===== src/rtl/mips_pkg.sv =====
// Shared MIPS execute-stage definitions: shift opcodes and datapath width.
// The opcode encodings mirror funct[2:0] of the R-type shift instructions.
package mips_pkg;

  localparam int DATA_W = 32;
  localparam int AMT_W  = $clog2(DATA_W);

  typedef logic [2:0] shiftop_t;

  localparam shiftop_t SHIFTOP_SLL  = 3'b000;
  localparam shiftop_t SHIFTOP_SRL  = 3'b010;
  localparam shiftop_t SHIFTOP_SRA  = 3'b011;
  localparam shiftop_t SHIFTOP_SLLV = 3'b100;
  localparam shiftop_t SHIFTOP_SRLV = 3'b110;
  localparam shiftop_t SHIFTOP_SRAV = 3'b111;

  // Bit 2 selects rs as the amount source; bits [1:0] select the shift kind.
  function automatic logic shiftop_var_amt(input shiftop_t op);
    return op[2];
  endfunction

  function automatic logic shiftop_is_left(input shiftop_t op);
    return op[1:0] == 2'b00;
  endfunction

  function automatic logic shiftop_is_arith(input shiftop_t op);
    return op[1:0] == 2'b11;
  endfunction

  function automatic logic shiftop_illegal(input shiftop_t op);
    return op[1:0] == 2'b01;
  endfunction

endpackage


===== src/rtl/barrel_shift_right.sv =====
// Combinational log-depth right barrel shifter with a caller-supplied fill bit.
// Stages shift by 16/8/4/2/1 in that order.
module barrel_shift_right
  import mips_pkg::*;
#(
  parameter int WIDTH = DATA_W,
  parameter int AMT_W_P = $clog2(WIDTH)
) (
  input  logic [WIDTH-1:0]   data,
  input  logic [AMT_W_P-1:0] amt,
  input  logic               fill,
  output logic [WIDTH-1:0]   data_out
);

  logic [WIDTH-1:0] stage_data [0:AMT_W_P];

  assign stage_data[0] = data;

  generate
    for (genvar gi = 0; gi < AMT_W_P; gi++) begin : g_stage
      localparam int SH = 1 << (AMT_W_P - 1 - gi);
      assign stage_data[gi+1] = amt[AMT_W_P-1-gi]
                              ? {{SH{fill}}, stage_data[gi][WIDTH-1:SH]}
                              : stage_data[gi];
    end
  endgenerate

  assign data_out = stage_data[AMT_W_P];

endmodule


===== src/rtl/mips_shifter.sv =====
// MIPS-I shift unit: decode, amount select, one shared right barrel and
// bit-reversal for left shifts, with a single output register stage.
module mips_shifter
  import mips_pkg::*;
#(
  parameter int WIDTH = DATA_W
) (
  input  logic             clk,
  input  logic             rst_n,
  input  logic             in_valid,
  input  logic [WIDTH-1:0] rs,
  input  logic [WIDTH-1:0] rt,
  input  logic [4:0]       shamt_in,
  input  logic [2:0]       shiftop,
  output logic [WIDTH-1:0] shift_out,
  output logic             out_valid,
  output logic             illegal_op
);

  localparam int AW = $clog2(WIDTH);

  logic [AW-1:0]    amt;
  logic             is_left;
  logic             is_arith;
  logic             is_illegal;
  logic             fill;
  logic [WIDTH-1:0] rt_rev;
  logic [WIDTH-1:0] shr_in;
  logic [WIDTH-1:0] shr_out;
  logic [WIDTH-1:0] shr_out_rev;
  logic [WIDTH-1:0] shift_out_next;
  logic [WIDTH-1:0] shift_out_reg;
  logic             out_valid_reg;
  logic             illegal_op_reg;

  // Only the low amount bits of rs matter; the rest are deliberately dropped.
  logic unused_rs_bits;
  assign unused_rs_bits = ^rs[WIDTH-1:AW];

  assign is_left    = shiftop_is_left(shiftop);
  assign is_arith   = shiftop_is_arith(shiftop);
  assign is_illegal = shiftop_illegal(shiftop);
  assign amt        = shiftop_var_amt(shiftop) ? rs[AW-1:0] : shamt_in[AW-1:0];
  assign fill       = is_arith & rt[WIDTH-1];

  // A left shift is a zero-fill right shift of the reversed word, reversed back.
  generate
    for (genvar gi = 0; gi < WIDTH; gi++) begin : g_rev
      assign rt_rev[gi]      = rt[WIDTH-1-gi];
      assign shr_out_rev[gi] = shr_out[WIDTH-1-gi];
    end
  endgenerate

  assign shr_in = is_left ? rt_rev : rt;

  barrel_shift_right #(
    .WIDTH   (WIDTH),
    .AMT_W_P (AW)
  ) u_barrel (
    .data     (shr_in),
    .amt      (amt),
    .fill     (fill),
    .data_out (shr_out)
  );

  always_comb begin
    shift_out_next = shr_out;
    if (is_illegal) begin
      shift_out_next = '0;
    end else if (is_left) begin
      shift_out_next = shr_out_rev;
    end
  end

  always_ff @(posedge clk or negedge rst_n) begin
    if (!rst_n) begin
      shift_out_reg  <= '0;
      out_valid_reg  <= 1'b0;
      illegal_op_reg <= 1'b0;
    end else begin
      shift_out_reg  <= shift_out_next;
      out_valid_reg  <= in_valid;
      illegal_op_reg <= in_valid & is_illegal;
    end
  end

  assign shift_out  = shift_out_reg;
  assign out_valid  = out_valid_reg;
  assign illegal_op = illegal_op_reg;

endmodule


===== config.mk =====
export PLATFORM = asap7
export DESIGN_NAME = mips_shifter
export DESIGN_NICKNAME = d
export VERILOG_FILES = /design/src/rtl/mips_pkg.sv /design/src/rtl/barrel_shift_right.sv /design/src/rtl/mips_shifter.sv
export SDC_FILE = /design/constraint.sdc
export NUM_CORES = 1
export LEC_CHECK = 0
export ABC_AREA = 1
export BUFFER_PORTS_ARGS = -buffer_cell BUFx2_ASAP7_75t_R
export CAP_MARGIN = 10
export CELL_PAD_IN_SITES_DETAIL_PLACEMENT = 0
export CELL_PAD_IN_SITES_GLOBAL_PLACEMENT = 1
export CORE_MARGIN = 2
export CORE_UTILIZATION = 48
export CORNER = TC
export DETAILED_ROUTE_END_ITERATION = 8
export PLACE_DENSITY = 0.95
export SYNTH_ARGS = -nofsm -noshare
export SYNTH_HDL_FRONTEND = slang
export SYNTH_SLANG_ARGS = --single-unit

===== constraint.sdc =====
# times in ps, capacitances in fF
create_clock -name clk -period 859 [get_ports clk]
set_input_delay 128.85 -clock clk [delete_from_list [all_inputs] [get_ports clk]]
set_output_delay 128.85 -clock clk [all_outputs]
set_load 1 [all_outputs]

# Word level (Yosys, flattened, before mapping)
# Index checks and enable logic that the tools add are counted.
# W data, S select, Z words.
word_totals:
  regBits: 34
  elab_cells: 17
classes:
  n_eq_ne: 2
  muxes: 9
  n_bitwise: 2
  n_reduce_logical: 1
ops:
  columns: ["op", "n"]
  rows:
  - ["$mux W32", 8]
  - ["$mux W5", 1]
  - ["$and A1 B1 Y1", 2]
  - ["$eq A2 B1 Y1 const B", 1]
  - ["$eq A2 B2 Y1 const B", 1]
  - ["$logic_not A2 Y1", 1]

# Longest topological paths before layout
# Gate-level depths: netlist (run 1).
depth:
  ltp_word: 9
  mapped_depth: 12

# Modules after synthesis
# A second synthesis (run 1) with hierarchy kept.
hier_totals:
  hier_cells: 727
  area_unflattened_um2: 81.692
modules_own_cells:
  columns: ["mod", "instances", "cells_each", "area_per_inst_um2"]
  rows:
  - ["barrel_shift_right", 1, 428, 46.102]
  - ["mips_shifter", 1, 299, 35.590]

# Least setup slack after synthesis (run 1)
# OpenSTA, ideal clock, no wires.
synth_path:
  path_kind: "input to register"
  startpoint: "in shiftop[2]"
  endpoint: "reg shift_out_reg[31], in the netlist shift_out[31]"
  setup_time_ps: 26.2
  arrival_time_ps: 360.6
  required_ps: 832.8
  path_slack_ps: 472.2
  stages: 12
  n_path_buf: 3
  cell_sequence: "BUFx3 NAND2x1 OAI21x1 BUFx6f INVx3 BUFx4f OAI21x1 AOI21x1 OAI21x1 AOI21x1 NOR2x1 OAI21x1"
synth_between:
  elab_chain_cells: 8
synth_lines:
  columns: ["item", "line", "rtl"]
  rows:
  - ["from (decl)", "mips_shifter.sv:14", "input logic [2:0] shiftop,"]
  - ["$mux W5 (*)", "mips_shifter.sv:43", "assign amt = shiftop_var_amt(shiftop) ? rs[AW-1:0] : shamt_in[AW-1:0];"]
  - ["$mux W32 (4 in series)", "barrel_shift_right.sv:23", "? {{SH{fill}}, stage_data[gi][WIDTH-1:SH]}"]
  - ["$mux W32 (*)", "barrel_shift_right.sv:23", null]
  - ["$mux W32 (*)", "mips_shifter.sv:70", "end else if (is_left) begin"]
  - ["$mux W32 (*)", "mips_shifter.sv:68", "if (is_illegal) begin"]
  - ["net shift_out_next[31]", "mips_shifter.sv:31", "logic [WIDTH-1:0] shift_out_next;"]
  - ["to (signal assigned)", "mips_shifter.sv:81", "shift_out_reg <= shift_out_next;"]
  - ["to (decl)", "mips_shifter.sv:32", "logic [WIDTH-1:0] shift_out_reg;"]
# Mark *: on every way through the listed nets, which the timed path passes. The rest lies on a longest branch.

# Worst setup path after layout (run 1)
layout_path:
  startpoint: "in shiftop[2]"
  endpoint: "reg shift_out_reg[6], in the netlist shift_out[6]"
# The elaborated chain is that of the path after synthesis.

==> flow_summary.json, run 1 <==
{
  "status": "finished clean",
  "hold_viol": 0,
  "ios": 109,
  "cp.arrival_ps": 583,
  "grt_max_degree": 65,
  "cp_slowest_cell": "INVx2",
  "start_util": 0.496,
  "worst_pin_slew_ps": 233,
  "tns_ps": 0,
  "crit_path_max_fanout": 33,
  "row_count": 44,
  "cts.root.buffer_cell": "BUFx4",
  "clock_tree.buffer_depth": 2,
  "worstHoldStart": "in_valid",
  "numCtsBuffers": 5,
  "ir_drop_mv": 0.672,
  "yosys_warnings": 1,
  "die_h_microns": 16.2,
  "crit_chain": "BUFx2 -> NAND2x1 -> OA21x2 -> INVx2 -> AND2x2 -> OAI21x1 -> AOI21x1 -> OAI21x1 -> NAND2x1",
  "hold_buffers": 0,
  "drt_iter0_drc": 97,
  "relSlewSlack": 0.270,
  "cts_resized": 0,
  "synth_area_per_cell_sq_um": 0.119,
  "final_cells": 766,
  "areaGrowthSynthToFinish_pct": 9.51,
  "portBuffers": 81,
  "cellPowerDensity_nw_per_um2": 2340,
  "cts_tree": "done",
  "hold_path.class": "primary input to flip-flop",
  "antennaDiodeCount": 0,
  "track_usage": 0.0684,
  "post-cts-setup-buffer-count": 0,
  "cts.sinks": 34,
  "critPathMaxStageDelay_ps": 127,
  "drc": 0,
  "clk_pin_slew_ps": 21,
  "period_needed_ps": 534,
  "place_hpwl_mm": 1.23,
  "maxSlewViolCount": 0,
  "coreArea_sq_um": 144,
  "clock.fmax_ghz": 1.87,
  "final_layout_size_suffix_gt1_frac": 0.161,
  "power_leakage_nw": 56.0,
  "via_count": 5397,
  "layout_common_cells": "OAI21x1, AOI21x1, NAND2x1",
  "overflow": 0,
  "synth_cell_types": 19,
  "ant_nets": 0,
  "grt_pass1_wl_mm": 2.43,
  "critPathKind": "primary input to flip-flop",
  "synth_top_area_frac": 0.301,
  "final_common_cell": "OAI21x1",
  "fin_nets": 752,
  "final_core_util": 0.544,
  "synthCells": 600,
  "dp_cells": 758,
  "routed_wl_mm": 1.43,
  "dr.pass1.iters": 3,
  "cts_max_level": 2,
  "wl_per_cell_microns": 1.87,
  "required_ps": 907,
  "gp_congestion": 0.584,
  "ys_seq_area_frac": 0.181,
  "dieArea_sq_um": 262,
  "viasPerCell": 7.05,
  "finalSetupViolCount": 0,
  "cap_violations": 0,
  "hold_path_end": "out_valid",
  "hold-path-cell-count": 1,
  "netlist_area_sq_um": 71.3,
  "largest_register_ffs": 32,
  "timing.final.crit_share": 0.622,
  "fp.dieW_microns": 16.2,
  "grt_pass1_vias": 4943,
  "grt_setup_unrepaired": "no",
  "synth.area.top_cells": "OAI21x1, AOI21x1, DFFASRHQNx1",
  "cp-start-kind": "primary input",
  "ys_ff_latch": 34,
  "cp-end-kind": "flip-flop",
  "synth_largest_area_cell": "OAI21x1"
}
-- worst max-delay path, delay by kind of cell --
family	cells	cell delay [ps]
buf+inv	2	159
simple gates	3	105
compound gates	4	171
-- worst max path at each step --
stage	slack, ps	start	endpoint	cells past startpoint
after floorplan	472	shiftop[2]	shift_out[31]	12
after global placement	276	shiftop[2]	shift_out[25]	9
after detailed placement	272	shiftop[2]	shift_out[1]	9
after CTS	332	shiftop[2]	shift_out[6]	9
after global routing	310	shiftop[2]	shift_out[27]	9
final	325	shiftop[2]	shift_out[6]	9
-- metal layers --
layer  routed length [microns]  share of wire  up-vias  global-route usage
M3                         706           0.49      256               0.134
M7                           0              0        -                   0
M5                          44          0.031        0              0.0172
M1                           -              -     2183                   -
M6                           0              0        0                   0
M4                         146           0.10       39              0.0207
M2                         532           0.37     2919               0.159
-- per-stage QoR --
stage / instance area [sq um] / hold WS (ps) / power [mW] / setup slack, ps
floorplan: 72.8 / 108 / 0.131 / 472
global placement: 77.1 / 136 / 0.148 / 276
detailed placement: 77.1 / 136 / 0.149 / 272
CTS: 78.1 / 72.4 / 0.184 / 332
global route: 78.1 / 69.5 / 0.192 / 310
finish: 78.1 / 72.7 / 0.183 / 325
-- synthesized netlist by cell type, drive strengths merged --
cell type / n
OAI21: 184
AOI21: 171
NAND2: 102
BUF: 49
INV: 46
DFFASRHQN: 34
AND2: 4
NOR2: 4
OA21: 3
AND3: 2
TIEHI: 1
-- kinds of logic after synthesis --
family          count (synthesis)  synth area share
compound gates                358             0.585
simple gates                  112             0.140
buf+inv                        95            0.0940
flops                          34             0.181
other cells                     1          0.000613
-- where the power goes --
part,switching (mW),leakage (nW),internal (mW)
Clock,0.0148,1.21,0.0203
Sequential,0.00165,5.27,0.0409
Combinational,0.0710,49.5,0.0344
-- cell type report --
type / count / area, sq um
flip-flops and latches: 34 / 12.9
multi-input cells: 470 / 51.7
tie cells: 34 / 1.49
fillers: 808 / 65.6
inverters: 46 / 2.11
clock buffers: 8 / 0.962
well taps: 88 / 2.57
repair buffers: 86 / 6.40
(Power assumes the default switching activity.)
==> run 2, diff against run 1 <==
--- a/config.mk
+++ b/config.mk
@@ -5,16 +5,16 @@
 export SDC_FILE = /design/constraint.sdc
 export NUM_CORES = 1
 export LEC_CHECK = 0
-export ABC_AREA = 1
+export ABC_AREA = 0
 export BUFFER_PORTS_ARGS = -buffer_cell BUFx2_ASAP7_75t_R
 export CAP_MARGIN = 10
 export CELL_PAD_IN_SITES_DETAIL_PLACEMENT = 0
 export CELL_PAD_IN_SITES_GLOBAL_PLACEMENT = 1
 export CORE_MARGIN = 2
-export CORE_UTILIZATION = 48
+export CORE_UTILIZATION = 43
 export CORNER = TC
 export DETAILED_ROUTE_END_ITERATION = 8
-export PLACE_DENSITY = 0.95
+export PLACE_DENSITY = 0.91
 export SYNTH_ARGS = -nofsm -noshare
 export SYNTH_HDL_FRONTEND = slang
 export SYNTH_SLANG_ARGS = --single-unit
==> constraint.sdc (replaced) <==
# times in ps, capacitances in fF
create_clock -name clk -period 530 [get_ports clk]
set_input_delay 79.5 -clock clk [delete_from_list [all_inputs] [get_ports clk]]
set_output_delay 79.5 -clock clk [all_outputs]
set_load 1 [all_outputs]
==> flow_summary.json, run 2 <==
{
  "clock_tree.buffer_depth": 2,
  "finalSetupViolCount": 0,
  "hold-path-cell-count": 1,
  "coreArea_sq_um": 132,
  "period_needed_ps": 397,
  "tns_ps": 0,
  "hold_viol": 0,
  "ir_drop_mv": 1.61,
  "fin_nets": 653,
  "grt_pass1_wl_mm": 2.31,
  "drt_iter0_drc": 160,
  "synthCells": 494,
  "ios": 109,
  "grt_max_degree": 55,
  "status": "finished clean",
  "cts.root.buffer_cell": "BUFx4",
  "drc": 0,
  "clock.fmax_ghz": 2.52,
  "final_layout_size_suffix_gt1_frac": 0.456,
  "crit_chain": "BUFx2 -> BUFx3 -> AND3x1 -> AO21x1 -> AO221x1 -> OAI21x1 -> OA211x2 -> OAI21x1 -> AO22x1",
  "overflow": 0,
  "required_ps": 567,
  "synth.area.top_cells": "DFFASRHQNx1, AO21x1, OA21x2",
  "gp_congestion": 0.627,
  "worst_path_most_repeated_cell": "OAI21x1",
  "numCtsBuffers": 5,
  "antennaDiodeCount": 0,
  "cap_violations": 0,
  "yosys_warnings": 1,
  "worst_pin_slew_ps": 175,
  "hold_buffers": 0,
  "routed_wl_mm": 1.46,
  "track_usage": 0.0688,
  "maxSlewViolCount": 0,
  "cts_max_level": 2,
  "synth_top_area_frac": 0.219,
  "dieArea_sq_um": 246,
  "critPathMaxStageDelay_ps": 80,
  "cts_tree": "done",
  "synth_largest_area_cell": "DFFASRHQNx1",
  "cts_resized": 0,
  "post-cts-setup-buffer-count": 0,
  "ant_nets": 0,
  "ys_seq_area_frac": 0.219,
  "largest_register_ffs": 32,
  "crit_path_max_fanout": 34,
  "areaGrowthSynthToFinish_pct": 13.6,
  "cp-start-kind": "primary input",
  "cp_slowest_cell": "AND3x1",
  "hold_path.class": "primary input to flip-flop",
  "nFillCells": 721,
  "relSlewSlack": 0.452,
  "via_count": 5229,
  "ys_ff_latch": 34,
  "place_ws_ps": 77.4,
  "dr.max_layer_used": "M5",
  "route.m4.wl_microns": 186,
  "synth_common_cells": "AO21x1, OA21x2, AND2x2",
  "post-synth-top-count-cell": "AO21x1",
  "grt_setup_unrepaired": "no",
  "power_leakage_nw": 47.2,
  "final_common_cell": "BUFx2",
  "synth_top_flop_cell": "DFFASRHQNx1",
  "async_reset_ff_frac": 1.00,
  "cp-end-kind": "flip-flop",
  "wl_per_cell_microns": 2.21,
  "startpoint": "shiftop[0]",
  "fp.dieW_microns": 15.7,
  "grt_pass1_vias": 4650,
  "crit_end": "shift_out[16]",
  "place_hpwl_mm": 1.20,
  "dr.pass1.iters": 4,
  "netlist_area_sq_um": 58.7,
  "fin_ws_ps": 133,
  "cellPowerDensity_nw_per_um2": 4530,
  "cp.arrival_ps": 433,
  "portBuffers": 81,
  "die_h_microns": 15.7,
  "wirelength_m2_microns": 496,
  "cts.sinks": 34,
  "timing.final.crit_share": 0.749,
  "synth_area_per_cell_sq_um": 0.119,
  "critPathKind": "primary input to flip-flop",
  "wl_m3_microns": 724,
  "layout_common_cells": "BUFx2, AO21x1, OA21x2",
  "start_util": 0.446,
  "clk_pin_slew_ps": 19,
  "synth_cell_types": 35,
  "viasPerCell": 7.89,
  "row_count": 42
}
## run 2: cell types whose count changed after synthesis, sizes merged, moves of 42 or more
| cell | delta |
|---|---|
| OR3 | +43 |
| OAI21 | -176 |
| AO21 | +58 |
| NAND2 | -88 |
| AOI21 | -163 |
| OA21 | +42 |
## run 2: cell families after synthesis
logic type             Yosys count  synth area share
other                            1          0.000745
buffers and inverters           83            0.0891
AO/OA/AOI/OAI                  233             0.473
flip-flops                      34             0.219
AND/OR/NAND/NOR                143             0.217
## run 2: layout make-up
type | instances | area (sq um) | area share
multi-input combinational | 376 | 40.6 | 0.608
sequential | 34 | 12.9 | 0.193
timing repair buffer | 89 | 6.66 | 0.0999
tap | 84 | 2.45 | 0.0367
inverter | 38 | 1.69 | 0.0253
tie | 34 | 1.49 | 0.0223
clock buffer | 8 | 0.962 | 0.0144
## run 2: report_power, final
part / switching [mW] / total [mW] / leakage [nW] / internal [mW]
sequential: 0.00322 / 0.0767 / 5.57 / 0.0735
combinational: 0.0866 / 0.170 / 40.4 / 0.0830
clock: 0.0229 / 0.0559 / 1.21 / 0.0330
## run 2: critical path, delay by kind of cell
family	cells	cell delay, ps
buffers and inverters	2	66
AOI/OAI and AO/OA	6	201
and+or+nand+nor	1	80
## run 2: how the worst min path moves through the flow
| stage | start | end | slack [ps] |
|---|---|---|---|
| CTS | in_valid | out_valid | 26 |
| detailed placement | in_valid | out_valid | 86 |
| global route | in_valid | out_valid | 24 |
| finish | in_valid | out_valid | 26 |
| floorplan | rst_n | illegal_op | 58 |
| global placement | in_valid | out_valid | 86 |
## run 2: per-stage QoR
step / cell area [sq um] / cells / util / hold WS [ps] / total power [mW]
2_1_floorplan: 60.2 / 527 / - / 58.3 / 0.213
3_3_place_gp: 65.8 / 655 / 0.499 / 86.5 / 0.245
3_5_place_dp: 65.8 / 655 / 0.499 / 86.3 / 0.247
4_1_cts: 66.7 / 663 / 0.507 / 25.5 / 0.302
5_1_grt: 66.7 / 663 / 0.507 / 23.9 / 0.314
6_report: 66.7 / 663 / 0.507 / 26.2 / 0.302
## run 2: routing by layer
layer	vias to the layer above	GRT usage
M1	2018	-
M2	2731	0.147
M3	422	0.144
M4	58	0.0217
M5	0	0.0201
M6	0	0
M7	-	0
==> run 3, diff against run 2 <==
==> constraint.sdc (replaced) <==
# times in ps, capacitances in fF
create_clock -name clk -period 400 [get_ports clk]
set_input_delay 60 -clock clk [delete_from_list [all_inputs] [get_ports clk]]
set_output_delay 60 -clock clk [all_outputs]
set_load 1 [all_outputs]
==> flow_summary.json, run 3 (synthesized netlist as in run 2, its figures left out) <==
{
  "worst_pin_slew_ps": 140,
  "status": "finished clean",
  "hold_path.class": "primary input to flip-flop",
  "cap_violations": 0,
  "multi_input_area_sq_um": 40.6,
  "row_count": 42,
  "cp.arrival_ps": 379,
  "final_core_util": 0.527,
  "design_area_sq_um": 69.3,
  "power_leakage_nw": 50.8,
  "dr.max_layer_used": "M5",
  "track_usage": 0.0708,
  "place_hpwl_mm": 1.25,
  "grt_max_degree": 35,
  "cts_max_level": 2,
  "die_h_microns": 15.7,
  "grt_setup_unrepaired": "no",
  "grt_pass1_vias": 4811,
  "finalSetupViolCount": 0,
  "cts_resized": 0,
  "grt_pass1_wl_mm": 2.36,
  "fp.dieW_microns": 15.7,
  "timing.final.crit_share": 0.859,
  "clock_tree.buffer_depth": 2,
  "largest_register_ffs": 32,
  "cp-start-kind": "primary input",
  "overflow": 0,
  "ios": 109,
  "seqCellArea_sq_um": 12.9,
  "crit_path_max_fanout": 12,
  "wl_per_cell_microns": 2.14,
  "nFillCells": 701,
  "maxSlewViolCount": 0,
  "viasPerCell": 7.70,
  "layout_common_cells": "BUFx2, AO21x1, OA21x2",
  "period_needed_ps": 343,
  "cp-end-kind": "flip-flop",
  "final_common_cell": "BUFx2",
  "route.m4.wl_microns": 169,
  "cts_tree": "done",
  "gp_congestion": 0.628,
  "wirelength_m2_microns": 502,
  "areaGrowthSynthToFinish_pct": 18.0,
  "post_dp_cell_area_sq_um": 68.4,
  "dr.pass1.iters": 4,
  "via_count": 5323,
  "tns_ps": 0,
  "ant_nets": 0,
  "ir_drop_mv": 2.06,
  "cellPowerDensity_nw_per_um2": 5910,
  "drc": 0,
  "cts.sinks": 34,
  "hold_viol": 0,
  "wl_m3_microns": 748,
  "portBuffers": 81,
  "hold_buffers": 0,
  "antennaDiodeCount": 0,
  "relSlewSlack": 0.561,
  "drt_iter0_drc": 186,
  "start_util": 0.446,
  "final_layout_size_suffix_gt1_frac": 0.481,
  "cts.root.buffer_cell": "BUFx4",
  "clock.fmax_ghz": 2.91,
  "critPathKind": "primary input to flip-flop",
  "required_ps": 436,
  "fin_nets": 682,
  "post-cts-setup-buffer-count": 0,
  "routed_wl_mm": 1.48,
  "dieArea_sq_um": 246,
  "clk_pin_slew_ps": 20,
  "coreArea_sq_um": 132,
  "numCtsBuffers": 5
}
[run 3: layer usage]
layer | GRT usage | up-vias
M1 | - | 2075
M5 | 0.0213 | 0
M2 | 0.152 | 2808
M4 | 0.0163 | 59
M3 | 0.151 | 381
M7 | 0 | -
M6 | 0 | 0
[run 3: through the flow]
stage | power [mW] | hold WS [ps] | worst slack [ps] | instances
detailed placement | 0.338 | 67.0 | -0.246 | 684
CTS | 0.410 | 6.41 | 59.2 | 691
global placement | 0.335 | 67.0 | 5.85 | 684
finish | 0.410 | 7.08 | 56.5 | 691
floorplan | 0.283 | 38.8 | 52.9 | 527
global route | 0.425 | 4.22 | 49.8 | 691
[run 3: layout make-up]
| type | count | share of cell area |
|---|---|---|
| tie | 34 | 0.0215 |
| tap | 84 | 0.0353 |
| clock buffer | 7 | 0.0132 |
| multi-input combinational | 376 | 0.585 |
| inverter | 38 | 0.0244 |
| sequential | 34 | 0.186 |
| timing repair buffer | 118 | 0.134 |
[run 3: worst paths after layout]
path	cells past startpoint	end	slack, ps	from
worst max-delay path	11	shift_out[15]	57	shiftop[2]
max in group asynchronous	1	shift_out[15]	342	rst_n
worst min-delay path	1	out_valid	7	in_valid
min in group asynchronous	1	out_valid	26	rst_n
[run 3: power by group]
group / leakage (nW) / switching (mW) / internal, mW / total [mW]
clock: 1.21 / 0.0293 / 0.0434 / 0.0727
combinational: 44.0 / 0.117 / 0.118 / 0.235
sequential: 5.57 / 0.00436 / 0.0974 / 0.102
total: 50.8 / 0.151 / 0.259 / 0.410
[run 3: worst max-delay path, stage by stage]
cell and delay, ps:
BUFx2 23, AND2x2 26, AOI21x1 45, BUFx3 42
AND2x4 24, BUFx3 20, AO22x1 36, OAI21x1 20
OA211x2 38, OAI21x1 15, AO22x1 28
